**src/rtl/coffee_selector.sv**
```systemverilog
// Front-panel input side of the coffee machine: synchronizes and debounces the buttons,
// holds the one-hot drink choice and runs the REQ/BUSY handshake with the brewer.
module coffee_selector #(
  parameter int DEBOUNCE_CYCLES = 50000,
  parameter int TIMEOUT_CYCLES  = 250000000,
  parameter int CNT_W           = 28
) (
  input  logic       CLK,
  input  logic       RST_N,
  input  logic [3:0] BTN,
  input  logic       BTN_OK,
  input  logic       BTN_CANCEL,
  input  logic       BUSY,
  output logic       S0,
  output logic       S1,
  output logic       S2,
  output logic       S3,
  output logic [1:0] SEL_CODE,
  output logic       VALID,
  output logic       REQ
);

  localparam logic [CNT_W-1:0] DB_LAST  = CNT_W'(DEBOUNCE_CYCLES - 1);
  localparam logic [CNT_W-1:0] TMO_LAST = CNT_W'(TIMEOUT_CYCLES - 1);

  typedef enum logic [1:0] {IDLE, SELECTED, CONFIRM, BREWING} state_t;

  // Bits 0..3 are the drink buttons, bit 4 is OK, bit 5 is CANCEL.
  logic [5:0] raw;
  logic [5:0] press;

  assign raw = {BTN_CANCEL, BTN_OK, BTN};

  generate
    for (genvar gi = 0; gi < 6; gi++) begin : g_btn
      logic             sync1_q;
      logic             sync2_q;
      logic             level_q;
      logic             press_q;
      logic [CNT_W-1:0] cnt_q;

      // Released level after reset, so a button held through reset debounces into one press.
      always_ff @(posedge CLK) begin
        if (!RST_N) begin
          sync1_q <= 1'b1;
          sync2_q <= 1'b1;
          level_q <= 1'b1;
          press_q <= 1'b0;
          cnt_q   <= '0;
        end else begin
          sync1_q <= raw[gi];
          sync2_q <= sync1_q;
          press_q <= 1'b0;
          if (sync2_q == level_q) begin
            cnt_q <= '0;
          end else if (cnt_q == DB_LAST) begin
            cnt_q   <= '0;
            level_q <= sync2_q;
            press_q <= ~sync2_q;
          end else begin
            cnt_q <= cnt_q + CNT_W'(1);
          end
        end
      end

      assign press[gi] = press_q;
    end
  endgenerate

  logic       drink_hit;
  logic [3:0] drink_oh_d;

  // Isolate the lowest-index drink press; simultaneous higher-index presses are dropped.
  assign drink_hit  = |press[3:0];
  assign drink_oh_d = press[3:0] & (~press[3:0] + 4'd1);

  state_t           state_q;
  logic [3:0]       sel_q;
  logic             req_q;
  logic [CNT_W-1:0] tmo_q;

  always_ff @(posedge CLK) begin
    if (!RST_N) begin
      state_q <= IDLE;
      sel_q   <= '0;
      req_q   <= 1'b0;
      tmo_q   <= '0;
    end else begin
      case (state_q)
        IDLE: begin
          tmo_q <= '0;
          if (drink_hit) begin
            state_q <= SELECTED;
            sel_q   <= drink_oh_d;
          end
        end
        SELECTED: begin
          if (press[5]) begin
            state_q <= IDLE;
            sel_q   <= '0;
            tmo_q   <= '0;
          end else if (press[4]) begin
            state_q <= CONFIRM;
            req_q   <= 1'b1;
            tmo_q   <= '0;
          end else if (drink_hit) begin
            sel_q <= drink_oh_d;
            tmo_q <= '0;
          end else if (tmo_q == TMO_LAST) begin
            state_q <= IDLE;
            sel_q   <= '0;
            tmo_q   <= '0;
          end else begin
            tmo_q <= tmo_q + CNT_W'(1);
          end
        end
        CONFIRM: begin
          // An acknowledge beats a cancel arriving in the same cycle.
          if (BUSY) begin
            state_q <= BREWING;
            req_q   <= 1'b0;
          end else if (press[5]) begin
            state_q <= IDLE;
            req_q   <= 1'b0;
            sel_q   <= '0;
          end
        end
        BREWING: begin
          if (!BUSY) begin
            state_q <= IDLE;
            sel_q   <= '0;
          end
        end
        default: begin
          state_q <= IDLE;
          sel_q   <= '0;
          req_q   <= 1'b0;
          tmo_q   <= '0;
        end
      endcase
    end
  end

  assign {S3, S2, S1, S0} = sel_q;
  assign REQ              = req_q;
  assign VALID            = $onehot(sel_q);

  always_comb begin
    SEL_CODE = 2'd0;
    case (sel_q)
      4'b0010: SEL_CODE = 2'd1;
      4'b0100: SEL_CODE = 2'd2;
      4'b1000: SEL_CODE = 2'd3;
      default: SEL_CODE = 2'd0;
    endcase
  end

endmodule

```
**config.mk**
```make
export PLATFORM = ihp-sg13g2
export DESIGN_NAME = coffee_selector
export DESIGN_NICKNAME = d
export VERILOG_FILES = /design/src/rtl/coffee_selector.sv
export SDC_FILE = /design/constraint.sdc
export NUM_CORES = 1
export LEC_CHECK = 0
export BUFFER_PORTS_ARGS = -buffer_cell sg13g2_buf_2
export CORE_MARGIN = 17
export CORE_UTILIZATION = 65
export DETAILED_ROUTE_END_ITERATION = 7
export GPL_ROUTABILITY_DRIVEN = 1
export PLACE_DENSITY = 0.86
export SLEW_MARGIN = 30
export SYNTH_ARGS = -nofsm -noshare
export SYNTH_HDL_FRONTEND = slang
export SYNTH_SLANG_ARGS = --single-unit
```
**constraint.sdc**
```tcl
create_clock -name CLK -period 3.8 [get_ports CLK]
set_input_delay 0.76 -clock CLK [delete_from_list [all_inputs] [get_ports CLK]]
set_output_delay 0.76 -clock CLK [all_outputs]
set_load 0.01 [all_outputs]
```
**ihp-sg13g2_excerpts/config.mk**
```make
# From ihp-sg13g2/config.mk (excerpt)
# The design's config.mk overrides what is set with ?=.
export DONT_USE_CELLS += \
sg13g2_lgcp_1 \
sg13g2_sighold \
sg13g2_slgcp_1 \
sg13g2_dfrbp_2
export IO_PLACER_V ?= Metal2
export IO_PLACER_H ?= Metal3
export CORE_MARGIN ?= 17.5
export PLACE_DENSITY ?= 0.65
export MIN_ROUTING_LAYER    ?= Metal2
export MAX_ROUTING_LAYER    ?= Metal5
```
**ihp-sg13g2_excerpts/tech.lef**
```lef
# From ihp-sg13g2/lef/sg13g2_tech.lef (excerpt)
LAYER Metal1
  TYPE ROUTING ;
  DIRECTION HORIZONTAL ;
  PITCH 0.42 ;
  WIDTH 0.16 ;
END Metal1
LAYER Metal2
  TYPE ROUTING ;
  DIRECTION VERTICAL ;
  PITCH 0.48 ;
  WIDTH 0.20 ;
END Metal2
LAYER Metal3
  TYPE ROUTING ;
  DIRECTION HORIZONTAL ;
  PITCH 0.42 ;
  WIDTH 0.20 ;
END Metal3
LAYER Metal4
  TYPE ROUTING ;
  DIRECTION VERTICAL ;
  PITCH 0.48 ;
  WIDTH 0.20 ;
END Metal4
LAYER Metal5
  TYPE ROUTING ;
  DIRECTION HORIZONTAL ;
  PITCH 0.42 ;
  WIDTH 0.20 ;
END Metal5
# From ihp-sg13g2/lef/sg13g2_stdcell.lef (excerpt)
SITE CoreSite
  CLASS CORE ;
  SIZE 0.48 BY 3.78 ;
END CoreSite
```
**ihp-sg13g2_excerpts/setRC.tcl**
```tcl
# From ihp-sg13g2/setRC.tcl (excerpt)
# kohm/um and pF/um, for estimates until the routed wires are extracted.
set_layer_rc -layer Metal2 -resistance 2.53519E-03 -capacitance 1.69121E-04
set_layer_rc -layer Metal3 -resistance 1.54329E-03 -capacitance 1.82832E-04
set_layer_rc -layer Metal4 -resistance 6.31424E-04 -capacitance 1.66454E-04
set_layer_rc -layer Metal5 -resistance 6.84051E-04 -capacitance 8.57431E-05
set_wire_rc -signal -resistance 2.07259E-03 -capacitance 1.73072E-04
set_wire_rc -clock -resistance 2.48603E-03 -capacitance 1.44812E-04
```
**ihp-sg13g2_excerpts/cells.lib**
```liberty
/* Parts of the Liberty data used for synthesis and timing (excerpt, values as in the source).
   Cells: for some kinds of gate, the type with the most instances after synthesis of run 1. Some
   cells of the worst setup path after layout of run 1 are included. Some of that path's arcs have
   their delay table, with only the index points near the path's slews and loads. Everything else is
   left out. */
/* ihp-sg13g2/lib/sg13g2_stdcell_typ_1p20V_25C.lib */
library (sg13g2_stdcell_typ_1p20V_25C) {
  delay_model : table_lookup;
  capacitive_load_unit (1,pf);
  leakage_power_unit : "1pW";
  time_unit : "1ns";
  voltage_unit : "1V";
  nom_temperature : 25;
  nom_voltage : 1.2;
  operating_conditions (sg13g2_stdcell_typ_1p20V_25C) {
    process : 1;
    temperature : 25;
    voltage : 1.2;
  }
  lu_table_template (TIMING_DELAY_7x7ds1) {
    variable_1 : input_net_transition;
    variable_2 : total_output_net_capacitance;
  }
  cell (sg13g2_dfrbpq_1) {
    area : 48.9888;
    cell_leakage_power : 510.516;
    pin (Q) {
      direction : "output";
      function : "IQ";
      timing () {
        related_pin : "CLK";
        timing_sense : non_unate;
        timing_type : rising_edge;
        cell_rise (TIMING_DELAY_7x7ds1) {
          index_1 ("0.0186, 0.0966");
          index_2 ("0.001, 0.0234, 0.039");
          values ( \
            "0.156312, 0.221556, 0.264872", \
            "0.193883, 0.259702, 0.303134" \
          );
        }
      }
    }
    pin (CLK) {
      direction : "input";
      capacitance : 0.00276968;
    }
    pin (D) {
      direction : "input";
      capacitance : 0.00141962;
    }
    pin (RESET_B) {
      direction : "input";
      capacitance : 0.00508666;
    }
    ff (IQ,IQN) {
      clear : "RESET_B'";
      clocked_on : "CLK";
      next_state : "D";
    }
  }
  cell (sg13g2_nand4_1) {
    area : 10.8864;
    pin (Y) {
      direction : "output";
      function : "!(A*B*C*D)";
      timing () {
        related_pin : "A";
        timing_sense : negative_unate;
        timing_type : combinational;
        cell_fall (TIMING_DELAY_7x7ds1) {
          index_1 ("0.0186, 0.0966, 0.174");
          index_2 ("0.0234, 0.039, 0.0648, 0.108");
          values ( \
            "0.23621, 0.358715, 0.560983, 0.899797", \
            "0.269501, 0.392465, 0.595222, 0.934148", \
            "0.302745, 0.426483, 0.629321, 0.968394" \
          );
        }
      }
      timing () {
        related_pin : "C";
        timing_sense : negative_unate;
        timing_type : combinational;
        cell_fall (TIMING_DELAY_7x7ds1) {
          index_1 ("0.0186, 0.0966");
          index_2 ("0.001, 0.0234");
          values ( \
            "0.0791897, 0.257114", \
            "0.10484, 0.287102" \
          );
        }
      }
    }
    pin (A) {
      direction : "input";
      capacitance : 0.00287103;
    }
    pin (B) {
      direction : "input";
      capacitance : 0.00301034;
    }
    pin (C) {
      direction : "input";
      capacitance : 0.00302907;
    }
    pin (D) {
      direction : "input";
      capacitance : 0.00299934;
    }
  }
  cell (sg13g2_nor2_1) {
    area : 7.2576;
    cell_leakage_power : 82.9235;
    pin (Y) {
      direction : "output";
      function : "!(A+B)";
      timing () {
        related_pin : "A";
        timing_sense : negative_unate;
        timing_type : combinational;
        cell_rise (TIMING_DELAY_7x7ds1) {
          index_1 ("0.174, 0.3294");
          index_2 ("0.001, 0.0234");
          values ( \
            "0.078468, 0.231196", \
            "0.0942048, 0.278964" \
          );
        }
        cell_fall (TIMING_DELAY_7x7ds1) {
          index_1 ("0.174, 0.3294, 0.6408");
          index_2 ("0.001, 0.0234, 0.039");
          values ( \
            "0.0665129, 0.158645, 0.202051", \
            "0.0866908, 0.21205, 0.267323", \
            "0.113926, 0.290583, 0.365769" \
          );
        }
      }
    }
    pin (A) {
      direction : "input";
      capacitance : 0.00304068;
    }
    pin (B) {
      direction : "input";
      capacitance : 0.00291906;
    }
  }
  cell (sg13g2_o21ai_1) {
    area : 9.072;
    pin (Y) {
      direction : "output";
      function : "!((A1+A2)*B1)";
      timing () {
        related_pin : "A2";
        timing_sense : negative_unate;
        timing_type : combinational;
        cell_rise (TIMING_DELAY_7x7ds1) {
          index_1 ("0.3294, 0.6408");
          index_2 ("0.0234, 0.039, 0.0648");
          values ( \
            "0.351492, 0.466028, 0.646014", \
            "0.454787, 0.590403, 0.787454" \
          );
        }
      }
    }
    pin (A1) {
      direction : "input";
      capacitance : 0.00337155;
    }
    pin (A2) {
      direction : "input";
      capacitance : 0.0033406;
    }
    pin (B1) {
      direction : "input";
      capacitance : 0.00320963;
    }
  }
  cell (sg13g2_xor2_1) {
    area : 14.5152;
    cell_leakage_power : 184.817;
    pin (X) {
      direction : "output";
      function : "(A^B)";
    }
    pin (A) {
      direction : "input";
      capacitance : 0.00574527;
    }
    pin (B) {
      direction : "input";
      capacitance : 0.00513561;
    }
  }
}
```
# Cells and area after synthesis of run 1, for the excerpt's cell types
synth_cells_by_type:
  columns: ["lib_cell", "n", "total_area_um2"]
  rows:
  - ["dfrbpq_1", 227, 11120.5]
  - ["nor2_1", 212, 1538.6]
  - ["xor2_1", 115, 1669.2]
  - ["nand4_1", 85, 925.3]
  - ["o21ai_1", 13, 117.9]
  - ["types not in the excerpt (28)", 572, 5954.8]
  - ["total", 1224, 21326.4]

# Slew, load and delay along the final worst setup path of run 1
# Loads are pin plus wire capacitance. Wire resistance can move a delay away from a plain table lookup.
layout_path_start:
  kind: "reg-to-reg"
  launch_clock_arrival_ns: 0.2809
layout_path_arcs:
  columns: ["lib_cell", "pins", "edges", "wire_delay_in_ns", "input_slew_ns", "fanout", "output_load_pF", "arc_delay_ns", "t_out_ns"]
  rows:
  - ["dfrbpq_1", "CLK -> Q", "rise -> rise", 0.0000, 0.0238, 4, 0.0196, 0.2130, 0.4939]
  - ["nand4_1", "C -> Y", "rise -> fall", 0.0003, 0.0872, 3, 0.0223, 0.2742, 0.7684]
  - ["nor2_1", "A -> Y", "fall -> rise", 0.0005, 0.2710, 2, 0.0075, 0.1386, 0.9074]
  - ["nand4_1", "A -> Y", "rise -> fall", 0.0000, 0.1043, 8, 0.0434, 0.4300, 1.3376]
  - ["o21ai_1", "A2 -> Y", "fall -> rise", 0.0007, 0.4906, 7, 0.0397, 0.5355, 1.8737]
  - ["nor2_1", "A -> Y", "rise -> fall", 0.0004, 0.4625, 1, 0.0056, 0.1284, 2.0025]
layout_capture:
  t_arrival_ns: 2.0025
  required_ns: 3.9424
  slack_ns: 1.9399

==> results.tsv, run 1 <==
metric	value	unit
status	completed	
r2r-end	tmo_q[17]	
start_util	66.5	%
r2r-start	tmo_q[5]	
diodes	0	
place_inst	1405	
period_needed	1.86	ns
p_leak	621	nW
die_h	215	um
hold_violations	0	
setup_viol	0	
track_usage	8.69	%
ys_warn_count	1	
holdPathStages	1	
cts_setup_buffers	0	
grt_max_degree	9	
r2r_slack	1.94	ns
yosys.area.top_type	dfrbpq_1	
multi_input_area	0.00904	mm^2
layout.cells.non_filler	1447	
gp_congestion	0.450	
worstSetupPathType	reg2reg	
num_rows	47	
worst_slew_pin_slew	0.539	ns
numCtsBuffers	38	
htreeDepth	3	
period_share	49.0	%
gr-max-usage-layer	Metal2	
io_buffers	16	
p_per_area	224	mW/mm^2
synth_top_area_share	52.1	%
clk_pin_slew	0.02	ns
drv_cap	0	
metal4_usage	0	%
maxSlewHeadroom	78.5	%
first_pass_iters	5	
netlist_top_cells_area	dfrbpq_1 52%, xor2_1 7.8%, nor2_1 7.2%	
syn_area	0.0213	mm^2
skew	0.00724	ns
nFillCells	1351	
die_w	215	um
drt_wl_total	29.5	mm
synth_cell_types	33	
start_kind	flop	
end_kind	flop	
seq_area	0.0111	mm^2
grt_pass1_wl	50.1	mm
syn_area_per_cell	17.4	um^2
yosysSeqAreaShare	52.1	%
syn_inst	1224	
slew_violations	0	
clock_path_buffers	3	
finalSetupTns	0	ns
final_cell_mix	227 x dfrbpq_1, 227 x tiehi, 212 x nor2_1	
grt_pass1_vias	8465	
drtAntennaViolNets	0	
drc	0	
layout-drive-gt1-share	4.70	%
hold_path_end	g_btn[5].sync2_q	
crit_fanout	8	
antenna_found_initial	0	
fmax	538	MHz
cts_sinks	227	
clock_latency	0.29	ns
use_metal3	12.4	%
taps	0	
hold_buffers	0	
wl_per_cell	20.4	um
clockRootBuffer	buf_8	
hold_start	g_btn[5].sync1_q	
core_region_area	0.0321	mm^2
place_hpwl	21.5	mm
routed-via-count	8327	
cts_tree	built	
drt_iter0_markers	426	
grt.overflow.total	0	
cts-resized-gates	0	
crit_arrival	2.00	ns
rsz0062_at_grt	false	
io_pins	17	
synth_seq_cells	227	
r2r_cells	5	
gr-usage-metal2	23.5	%
critPathRequiredTime	3.94	ns
fin_nets	1454	
fanout_violations	0	
viasPerCell	5.75	
dieArea	0.0463	mm^2
peakVddDrop	2720	uV
hold_path.class	reg2reg	
syn_to_final_growth	13.2	%
state kept, by name (all words and copies together), names as in the netlist:
signal / cells
sel_q: 4
g_btn.level_q: 6
g_btn.sync2_q: 6
tmo_q: 28
g_btn.cnt_q: 168
state_q: 2
REQ: 1
g_btn.press_q: 6
g_btn.sync1_q: 6
metal layers:
layer	share of wire (%)	up-vias	wire, um
Metal4	2.5	2	730
Metal2	58	3640	17000
Metal1	-	4522	-
Metal3	40	163	11800
Metal5	0.068	-	20
worst max-delay path by stage:
stage / start / end / slack [ns] / cells past startpoint
after floorplan: RST_N / g_btn[1].press_q / 2.29 / 4
after global placement: RST_N / g_btn[5].cnt_q[10] / 1.79 / 7
after detailed placement: RST_N / g_btn[5].cnt_q[14] / 1.69 / 7
after CTS: tmo_q[5] / tmo_q[17] / 1.94 / 5
after global routing: tmo_q[3] / tmo_q[17] / 1.74 / 5
final: tmo_q[5] / tmo_q[17] / 1.94 / 5
kinds of logic (layout without fill, tap and decap cells):
| group | Yosys count | count (layout) | share of synthesized area (%) |
|---|---|---|---|
| multiplexers | 9 | 9 | 0.766 |
| XOR/XNOR | 183 | 183 | 12.5 |
| other | 1 | 227 | 0.0340 |
| AO/OA/AOI/OAI | 31 | 31 | 1.37 |
| AND/OR/NAND/NOR | 637 | 637 | 27.8 |
| buffers and inverters | 136 | 133 | 5.44 |
| flip-flops | 227 | 227 | 52.1 |
synth_stat cells:
cell / instances
xnor2_1: 68
or3_1: 5
and2_1: 26
buf_2: 31
nand3_1: 67
and3_1: 8
nor2_1: 212
or2_1: 2
or4_1: 7
a21o_1: 1
buf_4: 12
inv_1: 37
nor2b_1: 10
nand2b_1: 19
nand4_1: 85
xor2_1: 115
nand2_1: 73
a221oi_1: 1
and4_1: 40
mux2_1: 9
a22oi_1: 1
nor3_2: 3
tiehi: 1
buf_1: 50
nor3_1: 23
nand3b_1: 9
buf_8: 6
nor4_1: 41
nor2_2: 1
a21oi_1: 15
dfrbpq_1: 227
nor4_2: 6
o21ai_1: 13
stage by stage:
stage	setup slack, ns	hold WS [ns]	power [mW]	cell area [um^2]	util [%]
6_report	1.94	0.257	5.40	24100	75.3
5_1_grt	1.74	0.261	5.52	24100	75.3
4_1_cts	1.94	0.253	5.42	24100	75.3
3_5_place_dp	1.69	0.255	3.30	22400	69.9
3_3_place_gp	1.79	0.254	3.30	22400	69.9
2_1_floorplan	2.29	0.253	3.30	23000	-
critical path, stage by stage, from the launching register on:
cell      delay, ns
dfrbpq_1       0.21
nand4_1        0.27
nor2_1         0.14
nand4_1        0.43
o21ai_1        0.54
nor2_1         0.13
layout make-up:
cell class	instances	share of cell area (%)
Inverter	37	0.834
Sequential cell	227	46.1
Multi-Input combinational cell	860	37.4
Clock buffer	42	7.08
Tie cell	227	6.83
Timing Repair Buffer	54	1.74
where the power goes:
part           switching (mW)  internal [mW]
Clock                   0.686           1.43
Sequential            0.00355           3.23
Combinational          0.0442        0.00932
Total                   0.734           4.67
(Power assumes the default switching activity.)
==> run 2: changes to the inputs <==
--- a/config.mk
+++ b/config.mk
@@ -7,10 +7,10 @@
 export LEC_CHECK = 0
 export BUFFER_PORTS_ARGS = -buffer_cell sg13g2_buf_2
 export CORE_MARGIN = 17
-export CORE_UTILIZATION = 65
+export CORE_UTILIZATION = 56
 export DETAILED_ROUTE_END_ITERATION = 7
 export GPL_ROUTABILITY_DRIVEN = 1
-export PLACE_DENSITY = 0.86
+export PLACE_DENSITY = 0.78
 export SLEW_MARGIN = 30
 export SYNTH_ARGS = -nofsm -noshare
 export SYNTH_HDL_FRONTEND = slang
==> constraint.sdc (replaced) <==
create_clock -name CLK -period 1.5 [get_ports CLK]
set_input_delay 0.3 -clock CLK [delete_from_list [all_inputs] [get_ports CLK]]
set_output_delay 0.3 -clock CLK [all_outputs]
set_load 0.01 [all_outputs]
==> run 2 against run 1 <==
  * Register-to-register slack worse by 1.8 ns
  * Fmax increased by 32%
  * Total power grew to 2.5 times the previous value
  * Global-route usage decreased by 1.1 points
  * First-iteration DRC count grew 3.5%
  * Largest cell class unchanged
  * Highest routed layer unchanged
==> results.tsv, run 2 (synthesis results as in run 1) <==
metric	value	unit	change
drt_wl_total	29.3	mm	was 29.5 mm
start_kind	flop		unchanged
path_buf_inv	1		was 0
period_share	93.7	%	was 49.0%
slew_violations	0		unchanged
die_h	229	um	was 215 um
num_rows	51		was 47
htreeDepth	3		unchanged
place_hpwl	21.3	mm	was 21.5 mm
cts_sinks	227		unchanged
r2r-start	tmo_q[10]		was tmo_q[5]
end_kind	flop		unchanged
hold_start	BTN[1]		was g_btn[5].sync1_q
track_usage	7.57	%	was 8.69%
r2r_slack	0.09	ns	was 1.94 ns
grt.overflow.total	0		unchanged
wl_per_cell	19.7	um	was 20.4 um
die_w	229	um	was 215 um
hold_path_end	g_btn[1].sync1_q		was g_btn[5].sync2_q
peakVddDrop	8850	uV	was 2720 uV
setup_viol	0		unchanged
clockRootBuffer	buf_8		unchanged
drt_iter0_markers	441		was 426
layout-drive-gt1-share	5.53	%	was 4.70%
syn_to_final_growth	14.6	%	was 13.2%
worst_slew_pin_slew	0.403	ns	was 0.539 ns
drc	0		unchanged
io_pins	17		unchanged
largest_reg_flops	168		unchanged
grt_pass1_wl	50.1	mm	about the same
holdPathStages	2		was 1
crit_path_max_incr_delay	0.23	ns	was 0.54 ns
crit_fanout	8		unchanged
fin_nets	1491		was 1454
diodes	0		unchanged
final_cell_mix	227 x dfrbpq_1, 227 x tiehi, 212 x nor2_1		unchanged
top_register	g_btn.cnt_q		unchanged
taps	0		unchanged
io_buffers	16		unchanged
path_cells	nor4_1 -> and4_1 -> nand4_1 -> a221oi_1 -> buf_1 -> mux2_1		was nand4_1 -> nor2_1 -> nand4_1 -> o21ai_1 -> nor2_1
antenna_found_initial	0		unchanged
clock_path_buffers	3		unchanged
p_per_area	562	mW/mm^2	was 224 mW/mm^2
top_regs	g_btn.cnt_q x168, tmo_q x28		unchanged
p_total	13.7	mW	was 5.40 mW
start_util	56.9	%	was 66.5%
viasPerCell	5.60		was 5.75
cts_tree	built		unchanged
drv_cap	0		unchanged
maxSlewHeadroom	83.9	%	was 78.5%
r2r-end	sel_q[0]		was tmo_q[17]
hold_violations	0		unchanged
routed-via-count	8303		was 8327
r2r_cells	6		was 5
slowest_stage	dfrbpq_1		was o21ai_1
crit_arrival	1.58	ns	was 2.00 ns
grt_pass1_vias	8525		was 8465
fmax	712	MHz	was 538 MHz
critPathRequiredTime	1.67	ns	was 3.94 ns
drtAntennaViolNets	0		unchanged
period_needed	1.41	ns	was 1.86 ns
cp_top_family	simple AND/OR/NAND/NOR gates		unchanged
core_region_area	0.0375	mm^2	was 0.0321 mm^2
finalSetupTns	0	ns	unchanged
clock_latency	0.29	ns	about the same
skew	0.00643	ns	was 0.00724 ns
status	completed		unchanged
p_leak	938	nW	was 621 nW
numCtsBuffers	38		unchanged
nFillCells	1805		was 1351
dieArea	0.0525	mm^2	was 0.0463 mm^2
first_pass_iters	4		was 5
hold_path.class	in2reg		was reg2reg
grt_max_degree	9		unchanged
clk_pin_slew	0.02	ns	about the same
worstSetupPathType	reg2reg		unchanged
fanout_violations	0		unchanged
gp_congestion	0.451		was 0.450
-- run 2: changes by cell type in the layout (fill, tap and decap cells not counted) --
cell / change
buf_2: +14
buf_1: +23
-- run 2: per-stage QoR --
stage / std cells / hold slack [ns] / instance area, um^2 / setup slack, ns / utilization [%]
floorplan: 1450 / 0.253 / 23000 / 0.263 / -
global placement: 1436 / 0.254 / 22700 / 0.0994 / 60.5
detailed placement: 1436 / 0.257 / 22700 / 0.0622 / 60.5
CTS: 1478 / 0.153 / 24400 / 0.0525 / 65.0
global route: 1484 / 0.148 / 24400 / -0.0155 / 65.2
finish: 1484 / 0.178 / 24400 / 0.0948 / 65.2
-- run 2: worst reg2reg max path: stages (launching register included) --
cell and delay, ns:
dfrbpq_1 0.23, nor4_1 0.19, and4_1 0.20, nand4_1 0.16, a221oi_1 0.16, buf_1 0.16
mux2_1 0.18
-- run 2: routing by layer --
| metal | global-route usage (%) | wire, um | vias up |
|---|---|---|---|
| Metal1 | - | - | 4604 |
| Metal5 | 0 | 5 | - |
| Metal3 | 11.0 | 11400 | 119 |
| Metal4 | 0 | 549 | 4 |
| Metal2 | 20.2 | 17300 | 3576 |
-- run 2: cell type report --
class / count / area [um^2] / share of cell area, %
repair buffers: 91 / 715 / 2.93
flip-flops and latches: 227 / 11100 / 45.5
inverters: 37 / 201 / 0.824
multi-input cells: 860 / 9040 / 37.0
clock buffers: 42 / 1710 / 7.00
tie cells: 227 / 1650 / 6.74
-- run 2: worst max path at each step --
stage                             startpoint                  to  depth (start not counted)
after floorplan            g_btn[4].cnt_q[1]  g_btn[4].cnt_q[26]                          8
after global placement              tmo_q[5]            sel_q[2]                          6
after detailed placement   g_btn[2].cnt_q[0]  g_btn[2].cnt_q[20]                          7
after CTS                  g_btn[2].cnt_q[0]  g_btn[2].cnt_q[20]                          7
after global routing      g_btn[2].cnt_q[10]  g_btn[2].cnt_q[20]                          9
final                              tmo_q[10]            sel_q[0]                          6
-- run 2: timing repair --
item	4_1_cts	5_1_grt
setup endpoints to repair	0	43
hold buffers	0	0
setup buffers	0	6
gates resized for setup	0	5
-- run 2: power by group --
part           internal, mW  switching, mW
clock                  3.63           1.78
combinational        0.0253          0.109
sequential             8.17        0.00894
==> run 3: changes to the inputs <==
--- a/config.mk
+++ b/config.mk
@@ -5,12 +5,12 @@
 export SDC_FILE = /design/constraint.sdc
 export NUM_CORES = 1
 export LEC_CHECK = 0
-export BUFFER_PORTS_ARGS = -buffer_cell sg13g2_buf_2
+export BUFFER_PORTS_ARGS = -buffer_cell sg13g2_buf_1
 export CORE_MARGIN = 17
-export CORE_UTILIZATION = 56
+export CORE_UTILIZATION = 45
 export DETAILED_ROUTE_END_ITERATION = 7
 export GPL_ROUTABILITY_DRIVEN = 1
-export PLACE_DENSITY = 0.78
+export SETUP_SLACK_MARGIN = 0.5
 export SLEW_MARGIN = 30
 export SYNTH_ARGS = -nofsm -noshare
 export SYNTH_HDL_FRONTEND = slang
==> run 3 against run 2 <==
  * Sequential cell count unchanged
  * Global-route usage decreased by 0.56 points
  * Count of clock-buffer cells in the layout unchanged
  * Die area increased by 21%
  * Worst hold slack got worse by 0.013 ns
  * Routed wire length increased by 18%
  * Clock skew increased by 0.0014 ns
  * Critical path depth unchanged
  * First-iteration DRC count increased by 14%
  * Final area increased by 18%
==> results.tsv, run 3 (synthesis results as in run 1) <==
metric	value	unit	change
cts_sinks	227		unchanged
setup_viol	0		unchanged
clock_path_buffers	3		unchanged
start_kind	flop		unchanged
clockRootBuffer	buf_8		unchanged
p_comb_share	1.6	%	was 1.0%
r2r-end	sel_q[2]		was sel_q[0]
fin_util	61.5	%	was 65.2%
p_leak	1320	nW	was 938 nW
cts_tree	built		unchanged
viasPerCell	5.40		was 5.60
drt_iter0_markers	503		was 441
grt_pass1_wl	55.1	mm	was 50.1 mm
routed-via-count	9208		was 8303
wl_per_cell	20.2	um	was 19.7 um
critPathRequiredTime	1.67	ns	about the same
dpl_cell_area	0.0235	mm^2	was 0.0227 mm^2
top_register	g_btn.cnt_q		unchanged
crit_start	tmo_q[4]		was tmo_q[10]
holdPathStages	2		unchanged
dp_slack	0.0290	ns	was 0.0622 ns
track_usage	7.01	%	was 7.57%
top_regs	g_btn.cnt_q x168, tmo_q x28		unchanged
final_cell_mix	227 x tiehi, 181 x buf_1, 172 x nor2_2		was 227 x dfrbpq_1, 227 x tiehi, 212 x nor2_1
drtAntennaViolNets	0		unchanged
fmax	739	MHz	was 712 MHz
r2r_cells	6		unchanged
fin_nets	1711		was 1491
internal_power	11.9	mW	was 11.8 mW
end_kind	flop		unchanged
layout_commonest_cell	tiehi		
crit_fanout	4		was 8
die_h	252	um	was 229 um
grt_max_degree	9		unchanged
drc	0		unchanged
taps	0		unchanged
diodes	0		unchanged
slew_violations	0		unchanged
clock_latency	0.29	ns	about the same
period_share	90.2	%	was 93.7%
start_util	45.6	%	was 56.9%
grt.overflow.total	0		unchanged
power_frac_clock	39.3	%	was 39.4%
rsz0062_at_grt	true		
crit_end	sel_q[2]		was sel_q[0]
r2r_slack	0.15	ns	was 0.09 ns
syn_to_final_growth	34.7	%	was 14.6%
switchingPower	1.96	mW	was 1.90 mW
p_per_area	482	mW/mm^2	was 562 mW/mm^2
skew	0.00786	ns	was 0.00643 ns
pwr-share-seq	59.1	%	was 59.6%
hold_path.class	in2reg		unchanged
hold_violations	0		unchanged
r2r-start	tmo_q[4]		was tmo_q[10]
worst_slew_pin_slew	0.338	ns	was 0.403 ns
finalSetupTns	0	ns	unchanged
place_hpwl	21.6	mm	was 21.3 mm
drv_cap	0		unchanged
swShare	14.1	%	was 13.8%
largest_reg_flops	168		unchanged
gp_congestion	0.455		was 0.451
hold_buffers	0		unchanged
maxSlewHeadroom	86.5	%	was 83.9%
antenna_found_initial	0		unchanged
numCtsBuffers	38		unchanged
status	completed		unchanged
layout-drive-gt1-share	30.5	%	was 5.53%
io_buffers	16		unchanged
worst_slack	0.147	ns	was 0.0948 ns
die_w	252	um	was 229 um
first_pass_iters	5		was 4
crit_arrival	1.52	ns	was 1.58 ns
finish.instance_area	0.0287	mm^2	was 0.0244 mm^2
period_needed	1.35	ns	was 1.41 ns
worstSetupPathType	reg2reg		unchanged
dieArea	0.0634	mm^2	was 0.0525 mm^2
io_pins	17		unchanged
drt_wl_total	34.5	mm	was 29.3 mm
grt_pass1_vias	9157		was 8525
num_rows	57		was 51
htreeDepth	3		unchanged
core_region_area	0.0467	mm^2	was 0.0375 mm^2
fanout_violations	0		unchanged
clk_pin_slew	0.02	ns	about the same
peakVddDrop	13700	uV	was 8850 uV
## run 3: cell types whose count changed in the layout (fill, tap and decap cells not counted), moves of 41 or more
cell,delta
nor2_1,-171
nor2_2,+171
buf_1,+120
dfrbpq_1,-87
dfrbpq_2,+87
buf_8,+41
## run 3: power by group through the flow
stage                     logic [mW]  clock network, mW  registers, mW
final                          0.221               5.44           8.19
after global routing           0.247               5.77           8.18
after CTS                      0.197               5.52           8.18
after detailed placement       0.145                  0           8.24
after global placement         0.144                  0           8.24
after floorplan                0.144                  0           8.24
## run 3: critical path, stage by stage (launching register included)
cell and delay [ns]:
dfrbpq_2 0.19, nand4_1 0.20, nor2_1 0.13, nand4_1 0.21, a221oi_1 0.19, buf_2 0.14
mux2_1 0.16
## run 3: final cells by class
| class | instances | area (um^2) |
|---|---|---|
| Fill cell | 2320 | 18000 |
| Timing Repair Buffer | 311 | 3700 |
| Sequential cell | 227 | 11300 |
| Tie cell | 227 | 1650 |
| Multi-Input combinational cell | 860 | 10200 |
| Clock buffer | 42 | 1710 |
| Inverter | 37 | 203 |
## run 3: per-layer routing
layer | share of wire, % | up-vias | GRT usage (%) | wire [um]
Metal1 | - | 5055 | - | -
Metal3 | 39 | 157 | 10.3 | 13500
Metal2 | 59 | 3993 | 18.6 | 20200
Metal4 | 2.3 | 3 | 0 | 793
Metal5 | 0.026 | - | 0 | 9
## run 3: how the worst min path moves through the flow
stage | end | from
finish | g_btn[3].sync1_q | BTN[3]
global route | g_btn[3].sync1_q | BTN[3]
CTS | g_btn[3].sync1_q | BTN[3]
detailed placement | g_btn[5].sync2_q | g_btn[5].sync1_q
global placement | g_btn[1].sync2_q | g_btn[1].sync1_q
floorplan | g_btn[0].sync2_q | g_btn[0].sync1_q
## run 3: what timing repair did
item                                    in CTS  in global routing
setup buffers                              141                 73
gates resized for setup                    267                 85
pin swaps                                  150                106
endpoints found under the setup margin     219                218
## run 3: stage by stage
step | hold slack (ns) | total power [mW] | cells
4_1_cts | 0.135 | 13.9 | 1631
3_5_place_dp | 0.257 | 8.39 | 1448
5_1_grt | 0.130 | 14.2 | 1704
3_3_place_gp | 0.254 | 8.39 | 1448
6_report | 0.165 | 13.9 | 1704
2_1_floorplan | 0.253 | 8.39 | 1450
